<file path="src/rtl/ntt_stage_ctrl.sv">
// Control FSM for one single-delay-feedback NTT stage: sequences the feedback FIFO,
// butterfly muxes, twiddle addressing and multiplier-valid pipeline over one frame.
module ntt_stage_ctrl #(
    parameter int unsigned FIFO_DEPTH = 4,
    parameter int unsigned BLOCKS     = 2,
    parameter int unsigned TW_DEPTH   = 8,
    parameter int unsigned TW_STEP    = 1,
    parameter int unsigned MUL_LAT    = 1
) (
    input  logic                        clk,
    input  logic                        rst_n,
    input  logic                        start,
    input  logic                        tw_ready,
    input  logic                        in_valid,
    output logic                        in_ready,
    output logic                        push,
    output logic                        pop,
    output logic                        sel1,
    output logic                        sel2,
    output logic [$clog2(TW_DEPTH)-1:0] tw_addr,
    output logic                        out_valid,
    output logic                        busy,
    output logic                        done,
    output logic [2:0]                  state
);

    localparam int unsigned TW_AW = $clog2(TW_DEPTH);
    localparam int unsigned PH_W  = (FIFO_DEPTH > 1) ? $clog2(FIFO_DEPTH) : 1;
    localparam int unsigned BLK_W = (BLOCKS > 1) ? $clog2(BLOCKS) : 1;
    localparam logic [PH_W-1:0]  PH_LAST  = PH_W'(FIFO_DEPTH - 1);
    localparam logic [BLK_W-1:0] BLK_LAST = BLK_W'(BLOCKS - 1);

    typedef enum logic [2:0] {
        S_IDLE  = 3'd0,
        S_FILL  = 3'd1,
        S_BFLY  = 3'd2,
        S_DRAIN = 3'd3,
        S_FLUSH = 3'd4,
        S_DONE  = 3'd5
    } state_t;

    state_t             state_q, state_d;
    logic [PH_W-1:0]    phase_q, phase_d;
    logic [BLK_W-1:0]   blk_q, blk_d;
    logic [TW_AW-1:0]   tw_q, tw_d;
    logic [TW_AW-1:0]   tw_next;
    logic [31:0]        tw_sum;
    logic               issue;
    logic [MUL_LAT-1:0] sr_q;

    // Twiddle address wraps modulo TW_DEPTH, which need not be a power of two.
    assign tw_sum  = 32'(tw_q) + TW_STEP;
    assign tw_next = TW_AW'(tw_sum % TW_DEPTH);

    assign state     = state_q;
    assign tw_addr   = tw_q;
    assign out_valid = sr_q[MUL_LAT-1];

    always_ff @(posedge clk) begin
        if (!rst_n) begin
            state_q <= S_IDLE;
            phase_q <= '0;
            blk_q   <= '0;
            tw_q    <= '0;
        end else begin
            state_q <= state_d;
            phase_q <= phase_d;
            blk_q   <= blk_d;
            tw_q    <= tw_d;
        end
    end

    // Next-state and strobe decode; a missing in_valid freezes everything in the streaming states.
    always_comb begin
        state_d  = state_q;
        phase_d  = phase_q;
        blk_d    = blk_q;
        tw_d     = tw_q;
        in_ready = 1'b0;
        push     = 1'b0;
        pop      = 1'b0;
        sel1     = 1'b0;
        sel2     = 1'b0;
        busy     = (state_q != S_IDLE);
        done     = 1'b0;
        issue    = 1'b0;
        case (state_q)
            S_IDLE: begin
                if (start && tw_ready) begin
                    state_d = S_FILL;
                    phase_d = '0;
                    blk_d   = '0;
                    tw_d    = '0;
                end
            end
            S_FILL: begin
                in_ready = 1'b1;
                if (in_valid) begin
                    push = 1'b1;
                    if (phase_q == PH_LAST) begin
                        state_d = S_BFLY;
                        phase_d = '0;
                    end else begin
                        phase_d = phase_q + 1'b1;
                    end
                end
            end
            S_BFLY: begin
                in_ready = 1'b1;
                sel1     = 1'b1;
                sel2     = 1'b1;
                if (in_valid) begin
                    push  = 1'b1;
                    pop   = 1'b1;
                    issue = 1'b1;
                    if (phase_q == PH_LAST) begin
                        phase_d = '0;
                        tw_d    = '0;
                        if (blk_q != BLK_LAST) begin
                            state_d = S_DRAIN;
                            blk_d   = blk_q + 1'b1;
                        end else begin
                            state_d = S_FLUSH;
                        end
                    end else begin
                        phase_d = phase_q + 1'b1;
                        tw_d    = tw_next;
                    end
                end
            end
            S_DRAIN: begin
                in_ready = 1'b1;
                if (in_valid) begin
                    push  = 1'b1;
                    pop   = 1'b1;
                    issue = 1'b1;
                    if (phase_q == PH_LAST) begin
                        state_d = S_BFLY;
                        phase_d = '0;
                    end else begin
                        phase_d = phase_q + 1'b1;
                    end
                end
            end
            S_FLUSH: begin
                pop   = 1'b1;
                issue = 1'b1;
                if (phase_q == PH_LAST) begin
                    state_d = S_DONE;
                    phase_d = '0;
                end else begin
                    phase_d = phase_q + 1'b1;
                end
            end
            S_DONE: begin
                done    = 1'b1;
                state_d = S_IDLE;
            end
            default: begin
                state_d = S_IDLE;
            end
        endcase
    end

    // Multiplier latency pipeline for the result-valid flag.
    generate
        if (MUL_LAT == 1) begin : g_lat1
            always_ff @(posedge clk) begin
                if (!rst_n) sr_q <= '0;
                else        sr_q <= issue;
            end
        end else begin : g_latn
            always_ff @(posedge clk) begin
                if (!rst_n) sr_q <= '0;
                else        sr_q <= {sr_q[MUL_LAT-2:0], issue};
            end
        end
    endgenerate

endmodule

</file>
<file path="config.mk">
export PLATFORM = asap7
export DESIGN_NAME = ntt_stage_ctrl
export DESIGN_NICKNAME = d
export VERILOG_FILES = /design/src/rtl/ntt_stage_ctrl.sv
export SDC_FILE = /design/constraint.sdc
export NUM_CORES = 1
export LEC_CHECK = 0
export BUFFER_PORTS_ARGS = -buffer_cell BUFx2_ASAP7_75t_R
export CAP_MARGIN = 40
export CORE_MARGIN = 1
export CORE_UTILIZATION = 56
export CORNER = WC
export DETAILED_ROUTE_END_ITERATION = 10
export GPL_ROUTABILITY_DRIVEN = 0
export MAX_ROUTING_LAYER = M5
export PLACE_DENSITY = 0.8
export SLEW_MARGIN = 20
export SYNTH_ARGS = -nofsm -noshare
export SYNTH_HDL_FRONTEND = slang
export SYNTH_SLANG_ARGS = --single-unit
export TNS_END_PERCENT = 100
</file>
<file path="constraint.sdc">
# times in ps, capacitances in fF
create_clock -name clk -period 580 [get_ports clk]
set_input_delay 29 -clock clk [delete_from_list [all_inputs] [get_ports clk]]
set_output_delay 29 -clock clk [all_outputs]
set_load 2 [all_outputs]
</file>
==> results of run 1 <==
-- per-layer routing --
layer  global-route usage (%)  up-vias  share of wire, %
M7                          -        -                 0
M6                          -        0                 0
M5                       3.09        0               5.5
M4                       2.90       12               8.8
M3                       11.5       38                44
M2                       13.8      401                41
M1                          -      318                 -
-- power by group through the flow --
| stage | Sequential [uW] | Clock, uW | Combinational, uW |
|---|---|---|---|
| floorplan | 22.6 | 0 | 39.5 |
| global placement | 25.8 | 0 | 39.5 |
| detailed placement | 25.9 | 0 | 39.7 |
| CTS | 25.2 | 12.4 | 39.8 |
| global route | 25.5 | 13.0 | 41.3 |
| finish | 25.2 | 12.4 | 39.8 |
-- placed cells by master (no fill, tap or decap) --
cell type / n
AO21x1: 7
OA21x2: 6
AND4x1: 3
AND3x1: 7
AND2x4: 1
OA22x2: 1
AOI21x1: 2
BUFx2: 21
NAND2x1: 4
NOR2x1: 6
INVx3: 1
INVx1: 9
AO21x2: 1
OA211x2: 3
BUFx4f: 1
OR3x1: 4
DFFHQNx1: 10
AO211x2: 1
AND2x2: 9
NAND2x2: 2
AO32x1: 1
AND3x2: 1
-- stage by stage --
stage | std cells | utilization [%] | cell area [um2]
detailed placement | 127 | 67.1 | 11.4
global route | 131 | 69.1 | 11.8
global placement | 127 | 67.1 | 11.4
floorplan | 86 | - | 10.1
CTS | 131 | 69.1 | 11.8
finish | 131 | 69.1 | 11.8
-- critical path: cells and delay by family, from the launching register on --
family | cells | cell delay [ps]
AND/OR/NAND/NOR | 2 | 120
flip-flops | 1 | 150
AO/OA/AOI/OAI | 3 | 126
-- area by class of cell --
class / count / area, um2 / area share, %
Clock buffer: 4 / 0.335 / 2.85
Inverter: 10 / 0.467 / 3.96
Multi-Input combinational cell: 59 / 5.88 / 49.9
Sequential cell: 10 / 2.92 / 24.8
Tap cell: 30 / 0.875 / 7.43
Timing Repair Buffer: 18 / 1.31 / 11.1
-- registers in the layout, summed over array words and instances (netlist names) --
name / count
phase_q: 2
blk_q: 1
out_valid: 1
tw_addr: 3
state: 3
-- worst min-delay path by stage --
stage,startpoint,to,slack (ps),cells after the start
floorplan,rst_n,phase_q[0]$_SDFFE_PN0P_,75,2
global placement,rst_n,phase_q[0]$_SDFFE_PN0P_,83,2
detailed placement,rst_n,phase_q[0]$_SDFFE_PN0P_,84,2
CTS,rst_n,phase_q[0]$_SDFFE_PN0P_,16,2
global route,rst_n,phase_q[0]$_SDFFE_PN0P_,15,2
finish,rst_n,phase_q[0]$_SDFFE_PN0P_,16,2
-- cell families after synthesis --
| kind of cell | synth area share, % |
|---|---|
| AO/OA/AOI/OAI | 23.9 |
| AND/OR/NAND/NOR | 34.5 |
| buffers and inverters | 12.6 |
| flip-flops | 29.0 |
==> summary.txt, run 1 <==
Status
  • Status: finished clean

Critical path
  • CP Data Arrival Time: 457 ps
  • FF-to-FF setup slack: 167 ps
  • Setup CP Type: flop to flop
  • Crit path largest cell delay: 150 ps
  • CP max-delay cell: DFFHQNx1
  • R2r startpoint: state[1]$_SDFFE_PN0P_
  • WP data required: 624 ps
  • Worst setup path startpoint: state[1]$_SDFFE_PN0P_
  • Critical path cell sequence: AND3x2 > AO211x2 > OA211x2 > AND3x1 > OA21x2
  • CP Max Fanout: 11
  • Setup crit end kind: flop
  • Worst R2R Path Depth: 5
  • RR Endpoint: state[1]$_SDFFE_PN0P_
  • CP startpoint kind: flop
  • CP endpoint: state[1]$_SDFFE_PN0P_

Logic synthesis
  • Post-synth top area share: 29.0%
  • Synth Warn #: 1
  • Post-Syn Nets: 91
  • Ys async rst share: 0%
  • Yosys top cell by area: DFFHQNx1
  • Netlist cell types: 24
  • Cells after Synth: 86
  • Most frequent cell after synthesis: DFFHQNx1
  • Top FF cell, synth: DFFHQNx1
  • Top cells by area, synth: DFFHQNx1 (29%), AND2x2 (7.8%), AND3x1 (6.1%)
  • Mapped Area: 10.1 um2
  • Mapped Avg Cell Area: 0.117 um2
  • Most frequent cells after synthesis: DFFHQNx1 (10), AND2x2 (9), INVx1 (9)
  • Seq cells post-synth: 10
  • Seq/Total Area, Yosys: 29.0%

Place
  • Port bufs: 18
  • Place WS: 168 ps
  • Hpwl dp: 141 um

Routing
  • Routed WL per cell: 1.39 um
  • DRT iter0 DRCs: 0
  • DR WL M4: 16 um
  • Drt drc: 0
  • M3 WL post-DR: 80 um
  • Post-DRT Antenna Nets: 0
  • Vias per cell: 5.87
  • Detailed Route WL: 182 um
  • WL M2: 75 um
  • Drt first pass iters: 1
  • DR vias: 769

Timing
  • Tcrit/Tclk final: 71.2%
  • Sum of negative setup slack: 0 ps
  • Fin. max-slew vios: 0
  • RSZ-0062 raised after global routing: false
  • Tmin final: 413 ps
  • Worst Skew: 3.78 ps
  • Max-slew headroom at the worst pin: 47.4%
  • Finish-stage setup viols: 0
  • Slew @ Worst Pin: 168 ps
  • Fin worst setup slack: 167 ps
  • Hold Fails Final Rpt: 0
  • Worst Hold Margin: 15.6 ps
  • Max frequency: 2420 MHz

Floorplanning
  • Core ar.: 17.1 um2
  • Die Height: 6.24 um
  • Initial Util: 59.0%
  • DIE AREA: 38.9 um2
  • Die width: 6.24 um
  • I/O pin cnt: 19
  • Site row count: 15

Final layout
  • Diode count: 0
  • Nets: 107
  • Fill cells: 103
  • Area delta synth->final: 17.1%
  • Fraction of layout cells with a size suffix above 1: 47.5%

Power and ir drop
  • Pwr per Cell Area: 6570 mW/mm2
  • Pleak: 0.166 uW
  • Comb power frac: 51.4%
  • Sequential share of power: 32.5%
  • VDD IR max: 2.11 mV
  • Part of the power in the clock network: 16.1%
  • Overall power: 77.4 uW
  • Internal power: 47.6 uW
  • Net switching power: 29.7 uW
  • Switching share of power: 38.3%

Clock tree
  • CTS sink cnt: 10
  • Clock transition at path regs: 33 ps
  • Post-CTS setup buffers: 0
  • Hold Buf Count CTS: 0
  • Total CTS buffers: 3
  • Clk root buf: BUFx2
  • H-tree depth: 1
  • Clock Tree Buf Depth: 2
  • TritonCTS clock tree: built
  • Clock latency on the worst-skew pair: 59 ps
  • Post-CTS sizing: 0

Min path
  • Worst min-delay path class: input port to flop

GRT
  • Number of global-route vias before repair: 739
  • Largest net degree at the start of global routing: 12
  • GRT overflow: 0
  • First-pass GRT wire length: 296 um
  • Gr usage total: 8.25%

Job
  • MaxCap Viol Count: 0
No activity file was read; power rests on OpenSTA's default activity.
==> run 2, diff against run 1 <==
- ABC_AREA: not set -> 1
- CORE_UTILIZATION: 56 -> 49
- PLACE_DENSITY: 0.8 -> 0.73
- clock period: 580 -> 358 ps (I/O delays scaled with it)
==> run 2 against run 1 <==
  * First-iteration DRC count up 24
  * Design area up 24%
  * Sequential cell count unchanged
  * Utilization down 3.0 points
  * Critical endpoint is now sel1
  * Combinational power rose to 3.2 times the previous value
==> summary.txt, run 2 <==
Logic synthesis
  • Seq cells post-synth: 10 (unchanged)
  • Yosys top cell by area: DFFHQNx1
  • Seq/Total Area, Yosys: 25.5% (-3.5 points)
  • Synth Warn #: 1 (unchanged)
  • Mapped Area: 11.4 um2 (+14%)
  • Cells after Synth: 97 (+13%)
  • Top FF cell, synth: DFFHQNx1
  • Top cells by area, synth: DFFHQNx1 (25%), AOI21x1 (10%), NAND2x1 (9.2%)
  • Netlist cell types: 22 (-8.3%)
  • Ys async rst share: 0% (unchanged)
  • Compound-Gate Fraction of Synth Area: 20.0% (-3.9 points)
  • Post-synthesis xor/xnor area fraction: 2.80% (+2.8 points)
  • Most frequent cell after synthesis: INVx1
  • Post-synthesis simple-gate area fraction: 38.0% (+3.5 points)
  • Mapped Avg Cell Area: 0.118 um2 (+0.87%)
  • Post-Syn Nets: 102 (+12%)
  • Adder-Cell Fraction of Synth Area: 0% (unchanged)
  • Most frequent cells after synthesis: INVx1 (16), NAND2x1 (12), AOI21x1 (10), DFFHQNx1 (10), NOR2x1 (8)
  • Post-synth top area share: 25.5% (-3.5 points)
  • Largest family of logic cells by synthesized area: simple AND/OR/NAND/NOR gates

Floorplanning
  • Core ar.: 22.1 um2 (+29%)
  • Die Height: 6.83 um (+9.5%)
  • Site row count: 17 (+2)
  • I/O pin cnt: 19 (unchanged)
  • Initial Util: 51.9% (-7.1 points)
  • DIE AREA: 46.7 um2 (+20%)
  • Die width: 6.83 um (+9.5%)

Power and ir drop
  • Pleak: 0.190 uW (+14%)
  • VDD IR max: 5.07 mV (+140%)
  • Pwr per Cell Area: 12600 mW/mm2 (+91%)

Status
  • Status: finished clean

Timing
  • Slew @ Worst Pin: 125 ps (-43.7 ps)
  • Tmin final: 344 ps
  • Tcrit/Tclk final: 96.1%
  • RSZ-0062 raised after global routing: false
  • Sum of negative setup slack: 0 ps (unchanged)
  • Finish-stage setup viols: 0 (unchanged)
  • Fin. max-slew vios: 0 (unchanged)
  • Hold Fails Final Rpt: 0 (unchanged)
  • Worst Skew: 3.21 ps (-0.570 ps)
  • Max frequency: 2910 MHz
  • Max-slew headroom at the worst pin: 61.1% (+14 points)

Final layout
  • Nets: 133 (+24%)
  • Most common cell after layout, fill and taps aside: BUFx2
  • FF/Latch Area: 2.92 um2 (unchanged)
  • Diode count: 0 (unchanged)
  • Multi-input combinational cell area: 7.01 um2 (+19%)
  • Final core utilization: 66.1% (-3.0 points)
  • Area delta synth->final: 27.4%
  • Fill cells: 123 (+19%)
  • Fraction of layout cells with a size suffix above 1: 40.5% (-7.0 points)
  • Most frequent cells in the layout: BUFx2 (31), INVx1 (16), NAND2x1 (11)

Routing
  • Drt first pass iters: 3 (+2)
  • Routed WL per cell: 1.26 um (-9.1%)
  • DRT iter0 DRCs: 24 (+24)
  • DR WL M4: 15 um (-6.3%)
  • Vias per cell: 5.17 (-12%)
  • Drt drc: 0 (unchanged)
  • M3 WL post-DR: 100 um (+25%)
  • Detailed Route WL: 202 um (+11%)
  • Post-DRT Antenna Nets: 0 (unchanged)
  • DR vias: 827 (+7.5%)
  • WL M2: 80 um (+6.7%)

Critical path
  • Setup crit end kind: output pin
  • R2r startpoint: state[1]$_SDFFE_PN0P_
  • WP data required: 340 ps (-284 ps)
  • FF-to-FF setup slack: 20 ps (-147 ps)
  • CP Data Arrival Time: 326 ps (-131 ps)
  • Cell family with most CP delay: flip-flops
  • CP Max Fanout: 8 (-3)
  • RR Endpoint: state[0]$_SDFFE_PN0P_
  • CP max-delay cell: DFFHQNx1
  • CP most frequent cell: BUFx2
  • Critical path cell sequence: NAND2x2 > NOR2x2 > BUFx2 > BUFx2
  • Crit path buf inv count: 2 (+2)
  • Setup CP Type: flop to output pin
  • CP startpoint kind: flop
  • Instance count on the critical path: 4 (-1)
  • Crit path largest cell delay: 107 ps (-44 ps)
  • Worst R2R Path Depth: 9 (+4)

Place
  • Port bufs: 18 (unchanged)
  • Hpwl dp: 176 um (+25%)

Clock tree
  • Clock Tree Buf Depth: 2 (unchanged)
  • H-tree depth: 1 (unchanged)
  • CTS sink cnt: 10 (unchanged)
  • Clk root buf: BUFx2
  • Clock latency on the worst-skew pair: 58 ps (about the same)
  • Total CTS buffers: 3 (unchanged)
  • TritonCTS clock tree: built
  • Clock transition at path regs: 29 ps (-3 ps)

Min path
  • Hold_sp: rst_n
  • Hold worst-path end: phase_q[0]$_SDFFE_PN0P_
  • Worst min-delay path class: input port to flop
  • Worst hold path cell count: 4 (+2)

Job
  • MaxCap Viol Count: 0 (unchanged)

GRT
  • First-pass GRT wire length: 340 um (+15%)
  • GRT overflow: 0 (unchanged)
  • Largest net degree at the start of global routing: 9 (-3)
  • Number of global-route vias before repair: 833 (+13%)
  • Gr usage total: 8.10% (-0.15 points)
run 2: power breakdown:
part / internal [uW] / switching [uW] / leakage (uW)
registers: 36.4 / 5.37 / 0.0259
clock network: 6.71 / 8.64 / 0.00283
logic: 51.1 / 74.6 / 0.161
run 2: tightest hold or removal path, cell delays in order:
cell	delay (ps)
BUFx2	23
BUFx2	34
OAI21x1	13
AOI21x1	11
run 2: stage by stage:
| step | instances | hold WS, ps | instance area, um2 | worst slack [ps] | power (uW) |
|---|---|---|---|---|---|
| detailed placement | 153 | 59.7 | 13.9 | 4.33 | 163 |
| finish | 160 | 18.3 | 14.6 | 13.8 | 183 |
| global route | 160 | 17.2 | 14.6 | 0.0998 | 191 |
| floorplan | 97 | 18.4 | 11.4 | 23.0 | 141 |
| global placement | 153 | 58.9 | 13.9 | 11.5 | 162 |
| CTS | 157 | 18.6 | 14.2 | 2.42 | 178 |
run 2: logic make-up after synthesis:
family                    count (synthesis)
buffers and inverters                    25
xor gates and xnor gates                  2
AOI/OAI and AO/OA                        21
and+or+nand+nor                          39
DFF                                      10
run 2: worst max-delay path by stage:
| stage | startpoint | endpoint | slack (ps) |
|---|---|---|---|
| final | state[2]$_SDFFE_PN0P_ | sel1 | 14 |
| after global routing | state[2]$_SDFFE_PN0P_ | sel1 | 0.1 |
| after global placement | state[2]$_SDFFE_PN0P_ | state[0]$_SDFFE_PN0P_ | 12 |
| after CTS | state[2]$_SDFFE_PN0P_ | state[0]$_SDFFE_PN0P_ | 2 |
| after floorplan | phase_q[0]$_SDFFE_PN0P_ | state[0]$_SDFFE_PN0P_ | 23 |
| after detailed placement | state[2]$_SDFFE_PN0P_ | blk_q$_SDFFE_PN0P_ | 4 |
run 2: cell type report:
class	count	share of cell area, %
clock buffers	3	1.50
inverters	20	7.00
multi-input cells	62	48.1
flip-flops and latches	10	20.0
well taps	34	6.80
repair buffers	31	16.6
run 2: metal layers:
layer	global-route usage, %	up-vias	part of all wire [%]
M3	12.4	43	50
M5	2.34	0	3.0
M2	12.7	417	40
M1	-	355	-
M4	2.86	12	7.4
M7	-	-	0
M6	-	0	0
run 2: what timing repair did:
| action | 4_1_cts | 5_1_grt |
|---|---|---|
| hold buffers | 1 | 0 |
| setup buffers | 0 | 3 |
| gates resized for setup | 0 | 2 |
| endpoints found under the setup margin | 0 | 9 |
| hold endpoints to repair | 2 | 0 |
==> run 3, diff against run 2 <==
- ABC_AREA: 1 -> not set
- CORE_UTILIZATION: 49 -> 47
- PLACE_DENSITY: 0.73 -> 0.71
==> run 3 against run 2 <==
  * Utilization is 1.3 points lower
  * Register-to-register slack worse by 14 ps
  * Total power is 26% lower
  * Worst setup slack worse by 7.7 ps
  * Largest power group unchanged
  * Die area is 5.9% lower
  * Final cell count is 10% lower
  * Count of clock-buffer cells in the layout is 1 higher
==> summary.txt, run 3 (synthesis results as in run 1) <==
Final layout
  • Nets: 118 (-11%)
  • Fraction of layout cells with a size suffix above 1: 53.6% (+13 points)
  • Design area: 12.8 um2 (-12%)
  • Most common cell after layout, fill and taps aside: BUFx2
  • Most frequent cells in the layout: BUFx2 (27), DFFHQNx1 (10), INVx1 (8), AND2x2 (8)
  • Diode count: 0 (unchanged)
  • Final Non-Filler Cells: 144 (-10%)
  • Area delta synth->final: 27.7%

Place
  • Area after DPL: 12.0 um2 (-14%)
  • Dpl cells: 135 (-12%)
  • Hpwl dp: 151 um (-14%)
  • Port bufs: 18 (unchanged)

Critical path
  • CP startpoint kind: flop
  • CP Max Fanout: 5 (-3)
  • WP data required: 413 ps (+73 ps)
  • CP Data Arrival Time: 407 ps (+81 ps)
  • Setup crit end kind: flop
  • Setup CP Type: flop to flop

Floorplanning
  • Initial Util: 50.7% (-1.1 points)
  • I/O pin cnt: 19 (unchanged)
  • Die Height: 6.63 um (-3.0%)
  • DIE AREA: 43.9 um2 (-5.9%)
  • Site row count: 16 (-1)
  • Die width: 6.63 um (-3.0%)
  • Core ar.: 19.8 um2 (-10%)

Clock tree
  • TritonCTS clock tree: built
  • Hold Buf Count CTS: 0 (-1)
  • H-tree depth: 1 (unchanged)
  • Clock transition at path regs: 33 ps (+4 ps)
  • Clk root buf: BUFx2
  • Clock Tree Buf Depth: 2 (unchanged)
  • Total CTS buffers: 3 (unchanged)
  • CTS sink cnt: 10 (unchanged)
  • Clock latency on the worst-skew pair: 59 ps (about the same)

Min path
  • Worst min-delay path class: input port to flop

Timing
  • Max-slew headroom at the worst pin: 71.2% (+10 points)
  • Hold Fails Final Rpt: 0 (unchanged)
  • Fin. max-slew vios: 0 (unchanged)
  • RSZ-0062 raised after global routing: true
  • Worst Skew: 4.89 ps (+1.68 ps)
  • Max frequency: 2840 MHz (-2.2%)
  • Slew @ Worst Pin: 92.1 ps (-32.4 ps)
  • Tmin final: 352 ps (+7.75 ps)
  • Tcrit/Tclk final: 98.3% (+2.2 points)
  • Finish-stage setup viols: 0 (unchanged)

Power and ir drop
  • Overall power: 136 uW (-26%)
  • Internal power: 85.7 uW (-9.0%)
  • Net switching power: 50.2 uW (-43%)
  • Pwr per Cell Area: 10600 mW/mm2 (-16%)
  • Pleak: 0.190 uW (about the same)
  • Part of the power in the clock network: 14.7% (+6.3 points)
  • Switching share of power: 36.9% (-12 points)
  • VDD IR max: 3.89 mV (-23%)
  • Comb power frac: 59.3% (-9.5 points)
  • Sequential share of power: 26.1% (+3.2 points)

Routing
  • M3 WL post-DR: 85 um (-15%)
  • Drt first pass iters: 3 (unchanged)
  • Detailed Route WL: 190 um (-5.9%)
  • DR WL M4: 16 um (+6.7%)
  • Post-DRT Antenna Nets: 0 (unchanged)
  • DR vias: 773 (-6.5%)
  • Drt drc: 0 (unchanged)
  • Routed WL per cell: 1.32 um (+4.5%)
  • Vias per cell: 5.37 (+3.9%)
  • DRT iter0 DRCs: 5 (-79%)
  • WL M2: 79 um (-1.3%)

GRT
  • GRT overflow: 0 (unchanged)
  • First-pass GRT wire length: 305 um (-10%)
  • Gr usage total: 7.31% (-0.79 points)
  • Number of global-route vias before repair: 748 (-10%)
  • Largest net degree at the start of global routing: 12 (+3)

Job
  • MaxCap Viol Count: 0 (unchanged)

Status
  • Status: finished clean
==> run 3: worst paths after layout <==
path                                               from                      end  slack [ps]  cells after the start
worst max-delay path              state[0]$_SDFFE_PN0P_    state[2]$_SDFFE_PN0P_           6                      6
worst min-delay path                              rst_n  phase_q[0]$_SDFFE_PN0P_           3                      2
worst max register to register    state[0]$_SDFFE_PN0P_    state[2]$_SDFFE_PN0P_           6                      6
worst min register to register  tw_addr[2]$_SDFFE_PN0P_  tw_addr[2]$_SDFFE_PN0P_         116                      2
==> run 3: per-layer routing <==
layer  part of all wire, %  GRT usage (%)
M6                       0              -
M4                     8.4           1.96
M2                      42           12.8
M7                       0              -
M3                      45           10.5
M5                     4.2           2.21
==> run 3: area by class of cell <==
cell class                 count  area [um2]
inverter                      10       0.481
tap                           32       0.933
sequential                    10        2.92
timing repair buffer          29        2.25
clock buffer                   4       0.335
fill                         110        6.98
multi-input combinational     59        5.93
==> run 3: repair_timing <==
| item | in CTS | in global routing |
|---|---|---|
| setup buffers | 2 | 3 |
| pin swaps | 0 | 2 |
| gates resized for setup | 0 | 4 |
| cloned | 0 | 0 |
| endpoints found under the setup margin | 2 | 4 |
| endpoints found under the hold margin | 0 | 0 |
==> run 3: power groups by stage <==
stage	registers [uW]	clock network (uW)	logic, uW
final	35.5	20.0	80.7
after global routing	35.7	21.1	84.4
after CTS	35.3	20.4	77.6
after detailed placement	38.4	0	72.3
after global placement	38.3	0	71.9
after floorplan	36.6	0	63.8
==> run 3: worst max-delay path, cell delays in order (launching register included) <==
cell      delay (ps)
DFFHQNx1          92
BUFx3             44
NAND2x2           17
OR3x1             43
OA211x2           69
AO32x1            52
AND2x4            29
==> run 3: through the flow <==
step | TNS [ps] | setup slack [ps] | util, % | hold WS [ps]
2_1_floorplan | -24.7 | -8.36 | - | 64.2
3_3_place_gp | 0 | 7.26 | 60.6 | 73.0
3_5_place_dp | 0 | 3.96 | 60.6 | 72.5
4_1_cts | 0 | 4.65 | 63.2 | 2.28
5_1_grt | -0.544 | -0.544 | 64.8 | 3.00
6_report | 0 | 6.05 | 64.8 | 3.46
